==> config.mk <==
export PLATFORM = asap7
export DESIGN_NAME = sm83_bus_ctrl_flat
export DESIGN_NICKNAME = d
export VERILOG_FILES = /design/src/rtl/sm83_bus_ctrl_if.sv /design/src/rtl/sm83_bus_ctrl.sv /design/src/flat_wrapper.sv
export SDC_FILE = /design/constraint.sdc
export NUM_CORES = 1
export LEC_CHECK = 0
export ABC_AREA = 1
export ABC_CLOCK_PERIOD_IN_PS = 223
export BUFFER_PORTS_ARGS = -buffer_cell BUFx2_ASAP7_75t_R
export CORE_ASPECT_RATIO = 2
export CORE_MARGIN = 2
export CORE_UTILIZATION = 35
export CORNER = TC
export DETAILED_ROUTE_END_ITERATION = 10
export HOLD_SLACK_MARGIN = 10.0
export PLACE_DENSITY_LB_ADDON = 0.12
export SLEW_MARGIN = 0
export SYNTH_ARGS = -nofsm -noshare
export SYNTH_HDL_FRONTEND = slang
export SYNTH_SLANG_ARGS = --single-unit
==> constraint.sdc <==
# times in ps, capacitances in fF
create_clock -name clk -period 223 [get_ports clk]
set_clock_uncertainty 15 [all_clocks]
set_input_delay 11.15 -clock clk [delete_from_list [all_inputs] [get_ports clk]]
set_output_delay 11.15 -clock clk [all_outputs]
set_load 2 [all_outputs]
==> src/rtl/sm83_bus_ctrl_if.sv <==
// rtl/sm83_bus_ctrl_if.sv - sequencer strobes, request side and external bus of the SM83 bus controller
interface sm83_bus_ctrl_if #(
  parameter int ADDR_W = 16,
  parameter int DATA_W = 8
);
  logic              t1, t2, t3, t4, m1;
  logic              req_rd, req_wr;
  logic [ADDR_W-1:0] req_addr;
  logic [DATA_W-1:0] req_wdata;
  logic [DATA_W-1:0] din;
  logic [ADDR_W-1:0] addr_o;
  logic [DATA_W-1:0] dout_o;
  logic              dout_en, rd_o, wr_o, fetch_o;
  logic [DATA_W-1:0] rdata;
  logic [DATA_W-1:0] opcode_o;
  logic              op_done, busy, aborted, err;

  modport master (
    output t1, t2, t3, t4, m1, req_rd, req_wr, req_addr, req_wdata, din,
    input  addr_o, dout_o, dout_en, rd_o, wr_o, fetch_o, rdata, opcode_o,
           op_done, busy, aborted, err
  );

  modport slave (
    input  t1, t2, t3, t4, m1, req_rd, req_wr, req_addr, req_wdata, din,
    output addr_o, dout_o, dout_en, rd_o, wr_o, fetch_o, rdata, opcode_o,
           op_done, busy, aborted, err
  );
endinterface

==> src/rtl/sm83_bus_ctrl.sv <==
// rtl/sm83_bus_ctrl.sv - turns T1..T4 strobes into one registered external bus transaction per M-cycle
module sm83_bus_ctrl #(
  parameter int ADDR_W = 16,
  parameter int DATA_W = 8
) (
  input  logic            clk,
  input  logic            reset,
  sm83_bus_ctrl_if.slave  bus
);
  typedef enum logic [1:0] {IDLE, ADDR, ACT, DONE} state_t;

  state_t            state_q, state_d;
  logic [ADDR_W-1:0] addr_q, addr_d;
  logic [DATA_W-1:0] dout_q, dout_d, rdata_q, rdata_d, opcode_q, opcode_d;
  logic              dout_en_q, dout_en_d, rd_q, rd_d, wr_q, wr_d, fetch_q, fetch_d;
  logic              op_done_q, op_done_d, busy_q, busy_d, aborted_q, aborted_d, err_q, err_d;

  always_comb begin
    state_d   = state_q;
    addr_d    = addr_q;
    dout_d    = dout_q;
    rdata_d   = rdata_q;
    opcode_d  = opcode_q;
    dout_en_d = dout_en_q;
    rd_d      = rd_q;
    wr_d      = wr_q;
    fetch_d   = fetch_q;
    busy_d    = busy_q;
    err_d     = err_q;
    op_done_d = 1'b0;
    aborted_d = 1'b0;

    // t1 always wins: it ends whatever is in flight, then may start a new transaction
    if (bus.t1) begin
      if (state_q == ADDR || state_q == ACT) aborted_d = 1'b1;
      if (state_q != IDLE) begin
        state_d   = IDLE;
        rd_d      = 1'b0;
        wr_d      = 1'b0;
        dout_en_d = 1'b0;
        fetch_d   = 1'b0;
        busy_d    = 1'b0;
      end
      if (bus.req_rd || bus.req_wr) begin
        state_d = ADDR;
        addr_d  = bus.req_addr;
        busy_d  = 1'b1;
        wr_d    = 1'b0;
        if (bus.req_wr) begin
          dout_d    = bus.req_wdata;
          dout_en_d = 1'b1;
          rd_d      = 1'b0;
          fetch_d   = 1'b0;
          err_d     = err_q | bus.req_rd;
        end else begin
          dout_en_d = 1'b0;
          rd_d      = 1'b1;
          fetch_d   = bus.m1;
        end
      end
    end else if (bus.t2 && state_q == ADDR) begin
      state_d = ACT;
      wr_d    = dout_en_q;
    end else if (bus.t3 && state_q == ACT) begin
      state_d   = DONE;
      op_done_d = 1'b1;
      // dout_en doubles as the transaction-is-a-write flag
      if (!dout_en_q) begin
        rdata_d = bus.din;
        rd_d    = 1'b0;
        if (fetch_q) opcode_d = bus.din;
      end
    end else if (bus.t4 && state_q == DONE) begin
      state_d   = IDLE;
      wr_d      = 1'b0;
      dout_en_d = 1'b0;
      busy_d    = 1'b0;
      fetch_d   = 1'b0;
    end
  end

  always_ff @(posedge clk) begin
    if (reset) begin
      state_q   <= IDLE;
      addr_q    <= '0;
      dout_q    <= '0;
      rdata_q   <= '0;
      opcode_q  <= '0;
      dout_en_q <= 1'b0;
      rd_q      <= 1'b0;
      wr_q      <= 1'b0;
      fetch_q   <= 1'b0;
      op_done_q <= 1'b0;
      busy_q    <= 1'b0;
      aborted_q <= 1'b0;
      err_q     <= 1'b0;
    end else begin
      state_q   <= state_d;
      addr_q    <= addr_d;
      dout_q    <= dout_d;
      rdata_q   <= rdata_d;
      opcode_q  <= opcode_d;
      dout_en_q <= dout_en_d;
      rd_q      <= rd_d;
      wr_q      <= wr_d;
      fetch_q   <= fetch_d;
      op_done_q <= op_done_d;
      busy_q    <= busy_d;
      aborted_q <= aborted_d;
      err_q     <= err_d;
    end
  end

  assign bus.addr_o   = addr_q;
  assign bus.dout_o   = dout_q;
  assign bus.dout_en  = dout_en_q;
  assign bus.rd_o     = rd_q;
  assign bus.wr_o     = wr_q;
  assign bus.fetch_o  = fetch_q;
  assign bus.rdata    = rdata_q;
  assign bus.opcode_o = opcode_q;
  assign bus.op_done  = op_done_q;
  assign bus.busy     = busy_q;
  assign bus.aborted  = aborted_q;
  assign bus.err      = err_q;
endmodule

==> src/flat_wrapper.sv <==
// flat-port wrapper written by rule: the top's interface ports become plain ports
module sm83_bus_ctrl_flat 
#(
  parameter int ADDR_W = 16,
  parameter int DATA_W = 8
)
  (clk, reset, bus_t1, bus_t2, bus_t3, bus_t4, bus_m1, bus_req_rd, bus_req_wr, bus_req_addr, bus_req_wdata, bus_din, bus_addr_o, bus_dout_o, bus_dout_en, bus_rd_o, bus_wr_o, bus_fetch_o, bus_rdata, bus_opcode_o, bus_op_done, bus_busy, bus_aborted, bus_err);
  sm83_bus_ctrl_if #(.ADDR_W(ADDR_W), .DATA_W(DATA_W)) bus_i ();
  input  logic clk;
  input  logic reset;
  input wire logic [$bits(bus_i.t1)-1:0] bus_t1;
  input wire logic [$bits(bus_i.t2)-1:0] bus_t2;
  input wire logic [$bits(bus_i.t3)-1:0] bus_t3;
  input wire logic [$bits(bus_i.t4)-1:0] bus_t4;
  input wire logic [$bits(bus_i.m1)-1:0] bus_m1;
  input wire logic [$bits(bus_i.req_rd)-1:0] bus_req_rd;
  input wire logic [$bits(bus_i.req_wr)-1:0] bus_req_wr;
  input wire logic [$bits(bus_i.req_addr)-1:0] bus_req_addr;
  input wire logic [$bits(bus_i.req_wdata)-1:0] bus_req_wdata;
  input wire logic [$bits(bus_i.din)-1:0] bus_din;
  output wire logic [$bits(bus_i.addr_o)-1:0] bus_addr_o;
  output wire logic [$bits(bus_i.dout_o)-1:0] bus_dout_o;
  output wire logic [$bits(bus_i.dout_en)-1:0] bus_dout_en;
  output wire logic [$bits(bus_i.rd_o)-1:0] bus_rd_o;
  output wire logic [$bits(bus_i.wr_o)-1:0] bus_wr_o;
  output wire logic [$bits(bus_i.fetch_o)-1:0] bus_fetch_o;
  output wire logic [$bits(bus_i.rdata)-1:0] bus_rdata;
  output wire logic [$bits(bus_i.opcode_o)-1:0] bus_opcode_o;
  output wire logic [$bits(bus_i.op_done)-1:0] bus_op_done;
  output wire logic [$bits(bus_i.busy)-1:0] bus_busy;
  output wire logic [$bits(bus_i.aborted)-1:0] bus_aborted;
  output wire logic [$bits(bus_i.err)-1:0] bus_err;
  assign bus_i.t1 = bus_t1;
  assign bus_i.t2 = bus_t2;
  assign bus_i.t3 = bus_t3;
  assign bus_i.t4 = bus_t4;
  assign bus_i.m1 = bus_m1;
  assign bus_i.req_rd = bus_req_rd;
  assign bus_i.req_wr = bus_req_wr;
  assign bus_i.req_addr = bus_req_addr;
  assign bus_i.req_wdata = bus_req_wdata;
  assign bus_i.din = bus_din;
  assign bus_addr_o = bus_i.addr_o;
  assign bus_dout_o = bus_i.dout_o;
  assign bus_dout_en = bus_i.dout_en;
  assign bus_rd_o = bus_i.rd_o;
  assign bus_wr_o = bus_i.wr_o;
  assign bus_fetch_o = bus_i.fetch_o;
  assign bus_rdata = bus_i.rdata;
  assign bus_opcode_o = bus_i.opcode_o;
  assign bus_op_done = bus_i.op_done;
  assign bus_busy = bus_i.busy;
  assign bus_aborted = bus_i.aborted;
  assign bus_err = bus_i.err;
  sm83_bus_ctrl #(.ADDR_W(ADDR_W), .DATA_W(DATA_W)) u_core (.clk(clk), .reset(reset), .bus(bus_i));
endmodule
==> asap7_excerpts/config.mk <==
# Excerpt of asap7/config.mk
# A value set with ?= is a default, which the design's own settings replace.
export DONT_USE_CELLS          = *x1p*_ASAP7* *xp*_ASAP7*
export DONT_USE_CELLS          += SDF* ICG*
export IO_PLACER_H             ?= M4
export IO_PLACER_V             ?= M5
export MIN_ROUTING_LAYER       ?= M2
export MIN_CLK_ROUTING_LAYER   ?= M4
export MAX_ROUTING_LAYER       ?= M7
==> asap7_excerpts/tech.lef <==
# Excerpt of asap7/lef/asap7_tech_1x_201209.lef
LAYER M2
  TYPE ROUTING ;
  DIRECTION HORIZONTAL ;
  WIDTH 0.018 ;
  PITCH 0.045 0.036 ;
END M2
LAYER M3
  TYPE ROUTING ;
  DIRECTION VERTICAL ;
  PITCH 0.036 ;
  WIDTH 0.018 ;
END M3
LAYER M4
  TYPE ROUTING ;
  DIRECTION HORIZONTAL ;
  PITCH 0.048 ;
  WIDTH 0.024 ;
END M4
LAYER M5
  TYPE ROUTING ;
  DIRECTION VERTICAL ;
  PITCH 0.048 ;
  WIDTH 0.024 ;
END M5
LAYER M6
  TYPE ROUTING ;
  DIRECTION HORIZONTAL ;
  PITCH 0.064 ;
  WIDTH 0.032 ;
END M6
LAYER M7
  TYPE ROUTING ;
  DIRECTION VERTICAL ;
  PITCH 0.064 ;
  WIDTH 0.032 ;
  TYPE ROUTING ;
  DIRECTION VERTICAL ;
END M7
# Excerpt of asap7/lef/asap7sc7p5t_28_R_1x_220121a.lef
SITE asap7sc7p5t
  CLASS CORE ;
  SIZE 0.054 BY 0.270 ;
END asap7sc7p5t
==> asap7_excerpts/setRC.tcl <==
# Excerpt of asap7/setRC.tcl
# kohm/um and fF/um, for estimates until the routed wires are extracted.
set_layer_rc -layer M2 -resistance 4.62311E-02 -capacitance 1.84542E-01
set_layer_rc -layer M3 -resistance 3.63251E-02 -capacitance 1.53955E-01
set_layer_rc -layer M4 -resistance 2.03083E-02 -capacitance 1.89434E-01
set_layer_rc -layer M5 -resistance 1.93005E-02 -capacitance 1.71593E-01
set_layer_rc -layer M6 -resistance 1.18619E-02 -capacitance 1.76146E-01
set_layer_rc -layer M7 -resistance 1.25311E-02 -capacitance 1.47030E-01
set_wire_rc -signal -resistance 3.23151E-02 -capacitance 1.73323E-01
set_wire_rc -clock -resistance 5.13971E-02 -capacitance 1.44549E-01
==> asap7_excerpts/cells.lib <==
/* An excerpt, not the whole library; the values are those that the flow read. It holds, for a
   selection of cell families, the type with the most total area after synthesis of the first run.
   Some cells of the worst setup path after layout of the first run are included. Some of that
   path's arcs have their delay table, with only the index points near the path's slews and loads.
   All files have the units and conditions of the first. Everything else is left out. */
/* asap7/lib/NLDM/asap7sc7p5t_AO_RVT_TT_nldm_211120.lib.gz */
library (asap7sc7p5t_AO_RVT_TT_nldm_211120) {
  delay_model : table_lookup;
  capacitive_load_unit (1,ff);
  leakage_power_unit : "1pW";
  time_unit : "1ps";
  voltage_unit : "1V";
  input_threshold_pct_fall : 50;
  input_threshold_pct_rise : 50;
  nom_temperature : 25;
  nom_voltage : 0.7;
  output_threshold_pct_fall : 50;
  output_threshold_pct_rise : 50;
  slew_lower_threshold_pct_fall : 10;
  slew_lower_threshold_pct_rise : 10;
  slew_upper_threshold_pct_fall : 90;
  slew_upper_threshold_pct_rise : 90;
  operating_conditions (PVT_0P7V_25C) {
    process : 1;
    temperature : 25;
    voltage : 0.7;
  }
  lu_table_template (delay_template_7x7_x1) {
    variable_1 : input_net_transition;
    variable_2 : total_output_net_capacitance;
  }
  cell (AOI21x1_ASAP7_75t_R) {
    area : 0.11664;
    leakage_power () {
      value : 126.959;
    }
    pin (Y) {
      direction : output;
      function : "(!A1 * !B) + (!A2 * !B)";
      timing () {
        related_pin : "A2";
        timing_sense : negative_unate;
        timing_type : combinational;
        cell_rise (delay_template_7x7_x1) {
          index_1 ("5, 10");
          index_2 ("0.36, 0.72, 1.44");
          values ( \
            "8.81627, 10.2534, 13.0825", \
            "10.205, 11.6247, 14.4887" \
          );
        }
      }
    }
    pin (A1) {
      direction : input;
      capacitance : 1.11252;
      rise_capacitance : 1.09883;
      fall_capacitance : 1.11252;
    }
    pin (A2) {
      direction : input;
      capacitance : 0.963289;
      rise_capacitance : 0.963289;
      fall_capacitance : 0.962465;
    }
    pin (B) {
      direction : input;
      capacitance : 1.13437;
      rise_capacitance : 1.13437;
      fall_capacitance : 1.1324;
    }
  }
}
/* asap7/lib/NLDM/asap7sc7p5t_INVBUF_RVT_TT_nldm_220122.lib.gz */
library (asap7sc7p5t_INVBUF_RVT_TT_nldm_211120) {
  lu_table_template (delay_template_7x7_x1) {
    variable_1 : input_net_transition;
    variable_2 : total_output_net_capacitance;
  }
  cell (BUFx6f_ASAP7_75t_R) {
    area : 0.1458;
    pin (Y) {
      direction : output;
      function : "A";
      timing () {
        related_pin : "A";
        timing_sense : positive_unate;
        timing_type : combinational;
        cell_fall (delay_template_7x7_x1) {
          index_1 ("5, 10, 20, 40");
          index_2 ("2.88, 5.76, 11.52");
          values ( \
            "15.8558, 18.1043, 21.8641", \
            "17.6858, 19.9362, 23.7036", \
            "21.2604, 23.4789, 27.2467", \
            "27.2737, 29.6023, 33.501" \
          );
        }
      }
    }
    pin (A) {
      direction : input;
      capacitance : 1.20287;
      rise_capacitance : 1.20169;
      fall_capacitance : 1.20287;
    }
  }
  cell (INVx1_ASAP7_75t_R) {
    area : 0.04374;
    leakage_power () {
      value : 51.1588;
    }
    pin (Y) {
      direction : output;
      function : "!A";
    }
    pin (A) {
      direction : input;
      capacitance : 0.619928;
      rise_capacitance : 0.619928;
      fall_capacitance : 0.619647;
    }
  }
  cell (INVx5_ASAP7_75t_R) {
    area : 0.10206;
    pin (Y) {
      direction : output;
      function : "!A";
      timing () {
        related_pin : "A";
        timing_sense : negative_unate;
        timing_type : combinational;
        cell_rise (delay_template_7x7_x1) {
          index_1 ("20, 40");
          index_2 ("2.88, 5.76");
          values ( \
            "10.396, 13.6322", \
            "13.8627, 18.4145" \
          );
        }
      }
    }
    pin (A) {
      direction : input;
      capacitance : 2.90749;
      rise_capacitance : 2.90695;
      fall_capacitance : 2.90749;
    }
  }
}
/* asap7/lib/NLDM/asap7sc7p5t_OA_RVT_TT_nldm_211120.lib.gz */
library (asap7sc7p5t_OA_RVT_TT_nldm_211120) {
  cell (OA21x2_ASAP7_75t_R) {
    area : 0.10206;
    leakage_power () {
      value : 177.822;
    }
    pin (Y) {
      direction : output;
      function : "(A1 * B) + (A2 * B)";
    }
    pin (A1) {
      direction : input;
      capacitance : 0.554684;
      rise_capacitance : 0.547145;
      fall_capacitance : 0.554684;
    }
    pin (A2) {
      direction : input;
      capacitance : 0.584891;
      rise_capacitance : 0.583924;
      fall_capacitance : 0.584891;
    }
    pin (B) {
      direction : input;
      capacitance : 0.572654;
      rise_capacitance : 0.572654;
      fall_capacitance : 0.565111;
    }
  }
}
/* asap7/lib/NLDM/asap7sc7p5t_SEQ_RVT_TT_nldm_220123.lib */
library (asap7sc7p5t_SEQ_RVT_TT_nldm_220123) {
  lu_table_template (delay_template_7x7) {
    variable_1 : input_net_transition;
    variable_2 : total_output_net_capacitance;
  }
  cell (DFFHQNx1_ASAP7_75t_R) {
    area : 0.2916;
    leakage_power () {
      value : 229.737;
    }
    pin (QN) {
      direction : output;
      function : "IQN";
    }
    pin (CLK) {
      direction : input;
      capacitance : 0.474736;
      rise_capacitance : 0.474467;
      fall_capacitance : 0.474736;
    }
    pin (D) {
      direction : input;
      capacitance : 0.558822;
      rise_capacitance : 0.558822;
      fall_capacitance : 0.555706;
    }
    ff (IQN,IQNN) {
      clocked_on : "CLK";
      next_state : "!D";
    }
  }
  cell (DFFHQNx2_ASAP7_75t_R) {
    area : 0.30618;
    pin (QN) {
      direction : output;
      function : "IQN";
      timing () {
        related_pin : "CLK";
        timing_sense : non_unate;
        timing_type : rising_edge;
        cell_fall (delay_template_7x7) {
          index_1 ("20, 40");
          index_2 ("2.88, 5.76");
          values ( \
            "68.0518, 77.445", \
            "73.7106, 83.1076" \
          );
        }
      }
    }
    pin (CLK) {
      direction : input;
      capacitance : 0.474859;
      rise_capacitance : 0.474859;
      fall_capacitance : 0.474516;
    }
    pin (D) {
      direction : input;
      capacitance : 0.559029;
      rise_capacitance : 0.559029;
      fall_capacitance : 0.555874;
    }
    ff (IQN,IQNN) {
      clocked_on : "CLK";
      next_state : "!D";
    }
  }
}
/* asap7/lib/NLDM/asap7sc7p5t_SIMPLE_RVT_TT_nldm_211120.lib.gz */
library (asap7sc7p5t_SIMPLE_RVT_TT_nldm_211120) {
  lu_table_template (delay_template_7x7_x1) {
    variable_1 : input_net_transition;
    variable_2 : total_output_net_capacitance;
  }
  cell (NAND2x1_ASAP7_75t_R) {
    area : 0.08748;
    leakage_power () {
      value : 91.2355;
    }
    pin (Y) {
      direction : output;
      function : "(!A) + (!B)";
    }
    pin (A) {
      direction : input;
      capacitance : 0.990183;
      rise_capacitance : 0.990183;
      fall_capacitance : 0.953971;
    }
    pin (B) {
      direction : input;
      capacitance : 0.990331;
      rise_capacitance : 0.988843;
      fall_capacitance : 0.990331;
    }
  }
  cell (NAND2x2_ASAP7_75t_R) {
    area : 0.1458;
    pin (Y) {
      direction : output;
      function : "(!A) + (!B)";
      timing () {
        related_pin : "B";
        timing_sense : negative_unate;
        timing_type : combinational;
        cell_fall (delay_template_7x7_x1) {
          index_1 ("20, 40");
          index_2 ("2.88, 5.76");
          values ( \
            "13.2746, 17.8812", \
            "17.0663, 23.338" \
          );
        }
      }
    }
    pin (A) {
      direction : input;
      capacitance : 1.92205;
      rise_capacitance : 1.92205;
      fall_capacitance : 1.84754;
    }
    pin (B) {
      direction : input;
      capacitance : 2.03952;
      rise_capacitance : 2.03814;
      fall_capacitance : 2.03952;
    }
  }
}
-- Cells and area after synthesis of the first run, for the excerpt's cell types
- instances and area (library cell ; count ; total area (µm²)):
    DFFHQNx1 ; 50 ; 14.580
    OA21x2 ; 34 ; 3.470
    AOI21x1 ; 24 ; 2.799
    INVx1 ; 53 ; 2.318
    NAND2x1 ; 17 ; 1.487
    BUFx6f ; 3 ; 0.437
    NAND2x2 ; 2 ; 0.292
    INVx5 ; 1 ; 0.102
    other types (15) ; 73 ; 8.690
    all cells ; 257 ; 34.176

-- Slew, load and delay along the final worst setup path of the first run
Extracted parasitics: loads include the wires, and delays are computed at the effective capacitance, not at the whole load.
- path type: register to register
- clock arrival at the launching flip-flop: 57.7 ps
- arcs (library cell ; pins ; edges ; input wire delay (ps) ; input transition (ps) ; fanout ; load (fF) ; arc delay (ps) ; output arrival (ps)):
    DFFHQNx2 ; CLK->QN ; rise->fall ; 0.0 ; 27.5 ; 2 ; 4.22 ; 74.4 ; 132.1
    INVx5 ; A->Y ; fall->rise ; 0.3 ; 36.4 ; 3 ; 5.46 ; 16.9 ; 149.3
    NOR2x2 ; B->Y ; rise->fall ; 0.3 ; 19.6 ; 2 ; 1.93 ; 12.7 ; 162.4
    AOI21x1 ; A1->Y ; fall->rise ; 0.2 ; 20.4 ; 2 ; 3.41 ; 24.3 ; 186.8
    NAND2x2 ; B->Y ; rise->fall ; 0.6 ; 39.4 ; 4 ; 4.97 ; 21.3 ; 208.6
    BUFx6f ; A->Y ; fall->fall ; 0.3 ; 26.7 ; 6 ; 7.22 ; 26.2 ; 235.2
    BUFx6f ; A->Y ; fall->fall ; 0.2 ; 13.9 ; 2 ; 2.07 ; 18.4 ; 253.7
    AOI21x1 ; A2->Y ; fall->rise ; 0.1 ; 7.0 ; 1 ; 0.63 ; 10.4 ; 264.3
- arrival time: 264.3 ps
- data required time: 254.8 ps
- path slack: -9.5 ps

==> results of run 1 <==
## routing by layer
metal,wire (um),GRT usage
M2,286,0.09268
M3,474,0.1197
M4,92,0.03125
M5,53,0.02465
M6,0,0
M7,0,0
## critical path: stages (launching register included)
cell      delay (ps)
DFFHQNx2          74
INVx5             17
NOR2x2            13
AOI21x1           24
NAND2x2           21
BUFx6f            26
BUFx6f            18
AOI21x1           10
## cell usage in the layout (no fill, tap or decap), types with 8 or more instances in the layout
cell type and n:
OA211x2 9, DFFHQNx1 48, BUFx6f 8, NAND2x1 14
OAI21x1 24, BUFx2 227, BUFx3 15, NAND3x1 9
AOI21x1 24, OA21x2 34, INVx1 50
## synth_stat cells, drive strengths merged
master,count
AND3,1
AND4,1
AOI21,24
BUF,13
DFFHQN,50
INV,58
NAND2,19
NAND3,10
NOR2,10
OA21,34
OA211,9
OAI21,24
OR3,4
## metrics by stage
stage,hold WS [ps],worst slack [ps]
finish,9.475,-9.502
detailed placement,23.75,-17.81
CTS,-34.10,-9.475
global route,10.49,-17.76
global placement,23.55,-16.31
floorplan,-0.2703,-12.30
## path summary, 6_finish.rpt
check                                         start                  end  slack [ps]  depth (start not counted)
worst max-delay path              u_core.state_q[1]  u_core.bus.rdata[0]         -10                          7
worst min-delay path                         bus_t4    u_core.state_q[0]           9                          6
worst max register to register    u_core.state_q[1]  u_core.bus.rdata[0]         -10                          7
worst min register to register  u_core.bus.rdata[1]  u_core.bus.rdata[1]          37                          1
## power by group
part           internal [mW]  switching, mW
sequential             0.277        0.00610
clock                  0.112         0.0884
combinational         0.0821         0.0654
total                  0.472          0.160
## cell families (layout without fill, tap and decap cells)
| family | count (synthesis) | in the layout |
|---|---|---|
| AOI/OAI and AO/OA | 91 | 91 |
| buffers and inverters | 71 | 316 |
| DFF | 50 | 50 |
| and+or+nand+nor | 45 | 45 |
## registers in the layout, indices dropped and copies added (netlist names)
register and flops:
u_core.bus.addr_o 16, u_core.bus.op_done 1, u_core.bus.busy 1, u_core.state_q 2, u_core.bus.err 1, u_core.bus.wr_o 1, u_core.bus.fetch_o 1, u_core.bus.aborted 1
u_core.bus.dout_en 1, u_core.bus.rdata 8, u_core.bus.rd_o 1, u_core.bus.dout_o 8, u_core.bus.opcode_o 8
## final cells by class
cell class	count	area, um2	share of cell area
sequential	50	14.61	0.2606
inverter	58	2.726	0.04863
clock buffer	8	1.268	0.02263
tap	102	2.974	0.05306
multi-input combinational	136	15.45	0.2757
timing repair buffer	250	19.03	0.3394
## repair_timing
item	CTS	global route
hold buffers	103	36
gates resized for setup	12	3
cloned	1	0
pin swaps	12	8
endpoints found under the setup margin	23	24
setup buffers	1	2
hold endpoints to repair	50	35
==> impl_metrics.ini, run 1 <==
[clock_tree]
cts-buffers-inserted = 5
cts_tree = built
htree_levels = 2
clk_latency_ps = 59
clk_pin_slew_ps = 28
root_buffer = BUFx4
cts.path.max_buffers = 2
cts.sinks = 50

[pwr]
vdd_drop_max_v = 0.005340
power_uw = 631.7
p_per_area_nw_per_um2 = 11270
p_leak_nw = 52.34

[final_layout]
drive_gt1_frac = 0.6394
nets = 542
diodes = 0
fin_area_um2 = 56.06
fin_cells = 604
syn_to_final_growth_pct = 64.03
final_core_util = 0.5890
nFillCells = 538

[sta]
post-route-min-period_ps = 232.5
finalSetupViolations = 22
rsz0062_at_grt = yes
slew_headroom = 0.7308
setup-tns-final_ps = -127.0
drv_slew = 0
hold_violations = 0
tightest_slew_ps = 86.14
setup_ws_ps = -9.502
fmax_mhz = 4301
fin_crit_sh = 1.043

[routing]
wl_per_cell_um = 1.502
vias_per_cell = 5.033
drt_wl_total_um = 907
post-route-drc-count = 0
antenna_left = 0
vias = 3040
drt_iter0_markers = 19
drt-pass1-iter-count = 4

[logic_synthesis]
synth_compound_area_frac = 0.2961
postSynthCellCount = 257
synthTopCellsByArea = DFFHQNx1 43%, OA21x2 10%, AOI21x1 8.2%
seq_area_frac_synth = 0.4266
syn_area_um2 = 34.18
synth_top_area_frac = 0.4266
synth_comb_area_leader = compound AO/OA/AOI/OAI gates
synthAdderAreaFrac = 0
postSynthRegisterBits = 50
postSynthAreaPerCell_um2 = 0.1330
yosysTopAreaCell = DFFHQNx1
yosysWarnings = 1
yosys.area_share.xor_xnor = 0
synth_simple_gate_area_frac = 0.1510
synth_nets = 298
yosys.cell_types.count = 23

[place]
dp_cells = 454
place_congestion = 0.5286
place_area_um2 = 43.86
dp_hpwl_um = 661.6
io_buffers = 88

[outcome]
violations = negative setup slack
outcome = finished with violations

[global_route]
gr-total-overflow = 0
grt_pass1_vias = 3004
track_usage = 0.05513
grt_pass1_wl_mm = 1.424
grt_max_degree = 20

[critical_path]
critPathCaptureType = flop
crit_type = reg -> reg
required_ps = 255
crit_path_start_kind = flop
crit_arrival_ps = 264
cp_max_fo = 6

[worst_hold_path]
min_path_type = in -> reg

[floorplan]
num_rows = 51
fp.dieArea_um2 = 197.5
ios = 89
die_w_um = 10.99
die_h_um = 17.97
design.core.area_um2 = 95.18
start_util = 0.3591

[job]
maxCapViolations = 0
Power figures use the tool's default switching activity.
==> run 2: changes to the inputs <==
--- a/config.mk
+++ b/config.mk
@@ -6,7 +6,7 @@
 export NUM_CORES = 1
 export LEC_CHECK = 0
 export ABC_AREA = 1
-export ABC_CLOCK_PERIOD_IN_PS = 223
+export ABC_CLOCK_PERIOD_IN_PS = 230
 export BUFFER_PORTS_ARGS = -buffer_cell BUFx2_ASAP7_75t_R
 export CORE_ASPECT_RATIO = 2
 export CORE_MARGIN = 2
==> constraint.sdc (replaced) <==
# times in ps, capacitances in fF
create_clock -name clk -period 230 [get_ports clk]
set_clock_uncertainty 15 [all_clocks]
set_input_delay 11.5 -clock clk [delete_from_list [all_inputs] [get_ports clk]]
set_output_delay 11.5 -clock clk [all_outputs]
set_load 2 [all_outputs]
==> impl_metrics.ini, run 2 (synthesis gave the netlist of run 1 again) <==
[routing]
vias_per_cell = 5.010
antenna_left = 0
post-route-drc-count = 0
drt_wl_total_um = 910
drt-pass1-iter-count = 3
wl_per_cell_um = 1.519
drt_iter0_markers = 24
vias = 3001

[sta]
setup-tns-final_ps = -36.27
rsz0062_at_grt = yes
fmax_mhz = 4233
finalSetupViolations = 15
drv_slew = 0
setup_ws_ps = -6.258
tightest_slew_ps = 86.44
slew_headroom = 0.7299
hold_violations = 0
fin_crit_sh = 1.027
post-route-min-period_ps = 236.3
finalHoldWorstSlack_ps = 11.76

[floorplan]
die_h_um = 17.97
design.core.area_um2 = 95.18
ios = 89
start_util = 0.3591
fp.dieArea_um2 = 197.5
die_w_um = 10.99
num_rows = 51

[critical_path]
cp_max_fo = 4
crit_type = reg -> reg
critPathCaptureType = flop
required_ps = 259
crit_path_top_delay_cell = DFFHQNx2
crit_path_start_kind = flop
crit_arrival_ps = 266
crit_top_cell = NAND2x1
cpPeakStageDelay_ps = 78
crit_chain = BUFx3 -> AND3x1 -> NAND2x1 -> NAND2x1 -> OAI21x1 -> AOI21x1

[global_route]
grt_max_degree = 20
gr-total-overflow = 0
grt_pass1_vias = 3030
grt_pass1_wl_mm = 1.447
track_usage = 0.05629

[final_layout]
mostFrequentLayoutCells = 226 x BUFx2, 52 x INVx1, 48 x DFFHQNx1
drive_gt1_frac = 0.6298
largest_reg_flops = 16
layout_commonest_cell = BUFx2
nets = 537
nFillCells = 522
diodes = 0
final_core_util = 0.5772
syn_to_final_growth_pct = 60.75

[clock_tree]
clk_pin_slew_ps = 29
cts-buffers-inserted = 5
cts.path.max_buffers = 2
clk_latency_ps = 59
cts_tree = built
postCtsSetupRepairBufs = 0
cts.sinks = 50
root_buffer = BUFx4
htree_levels = 2

[worst_hold_path]
min_path_type = in -> reg

[pwr]
p_per_area_nw_per_um2 = 9974
p_leak_nw = 50.52
vdd_drop_max_v = 0.003518
power_uw = 548.0

[place]
io_buffers = 88
place_congestion = 0.5274
dp_hpwl_um = 668.9
dp_slack_ps = -9.498

[outcome]
outcome = finished with violations
violations = negative setup slack

[job]
maxCapViolations = 0
[run 2: cell types whose count changed in the layout (fill, tap and decap cells not counted)]
cell / delta
NAND2x1: +1
INVx2: -1
BUFx6f: -2
BUFx10: -1
BUFx3: -1
INVx1: +2
BUFx24: -1
NAND2x2: -1
BUFx2: -1
[run 2: final timing paths]
check / from / to / slack, ps / cells after the start
setup / recovery: u_core.state_q[0] / u_core.bus.fetch_o / -6 / 6
hold / removal: reset / u_core.state_q[1] / 12 / 5
setup reg to reg: u_core.state_q[0] / u_core.bus.fetch_o / -6 / 6
hold reg to reg: u_core.bus.rdata[2] / u_core.bus.rdata[2] / 37 / 1
[run 2: layout make-up]
cell class,count,area (um2),share of cell area
Multi-Input combinational cell,136,15.40,0.2803
Timing Repair Buffer,245,18.55,0.3376
Tap cell,102,2.974,0.05414
Clock inverter,1,0.07290,0.001327
Inverter,58,2.683,0.04883
Clock buffer,7,0.6561,0.01194
Sequential cell,50,14.61,0.2659
[run 2: timing repair]
| item | 4_1_cts | 5_1_grt |
|---|---|---|
| resized for setup | 7 | 4 |
| setup endpoints to repair | 21 | 23 |
| hold endpoints to repair | 50 | 32 |
| pin swaps | 6 | 6 |
| hold buffers | 101 | 35 |
| gates cloned | 1 | 0 |
[run 2: per-layer routing]
layer,wire length [um],share of wire,up-vias,track usage
M1,-,-,1293,-
M2,301,0.33,1524,0.09419
M3,470,0.52,138,0.1252
M4,86,0.095,46,0.03004
M5,52,0.057,0,0.02343
M6,0,0,0,0
M7,0,0,-,0
[run 2: worst max-delay path: cells and delay by family (launching register included)]
family / cells / cell delay (ps)
compound gates: 2 / 30
simple gates: 3 / 70
flops: 1 / 78
buf+inv: 1 / 28
[run 2: power breakdown]
group          leakage (nW)  total, mW  switching [mW]  internal [mW]
sequential             11.3      0.275         0.00576          0.269
combinational          38.5      0.140          0.0629         0.0773
clock                 0.810      0.133          0.0829         0.0500
[run 2: per-stage QoR]
stage | cell area (um2) | instances
floorplan | 34.19 | 257
CTS | 52.18 | 564
global placement | 43.86 | 454
detailed placement | 43.86 | 454
global route | 54.94 | 599
finish | 54.94 | 599
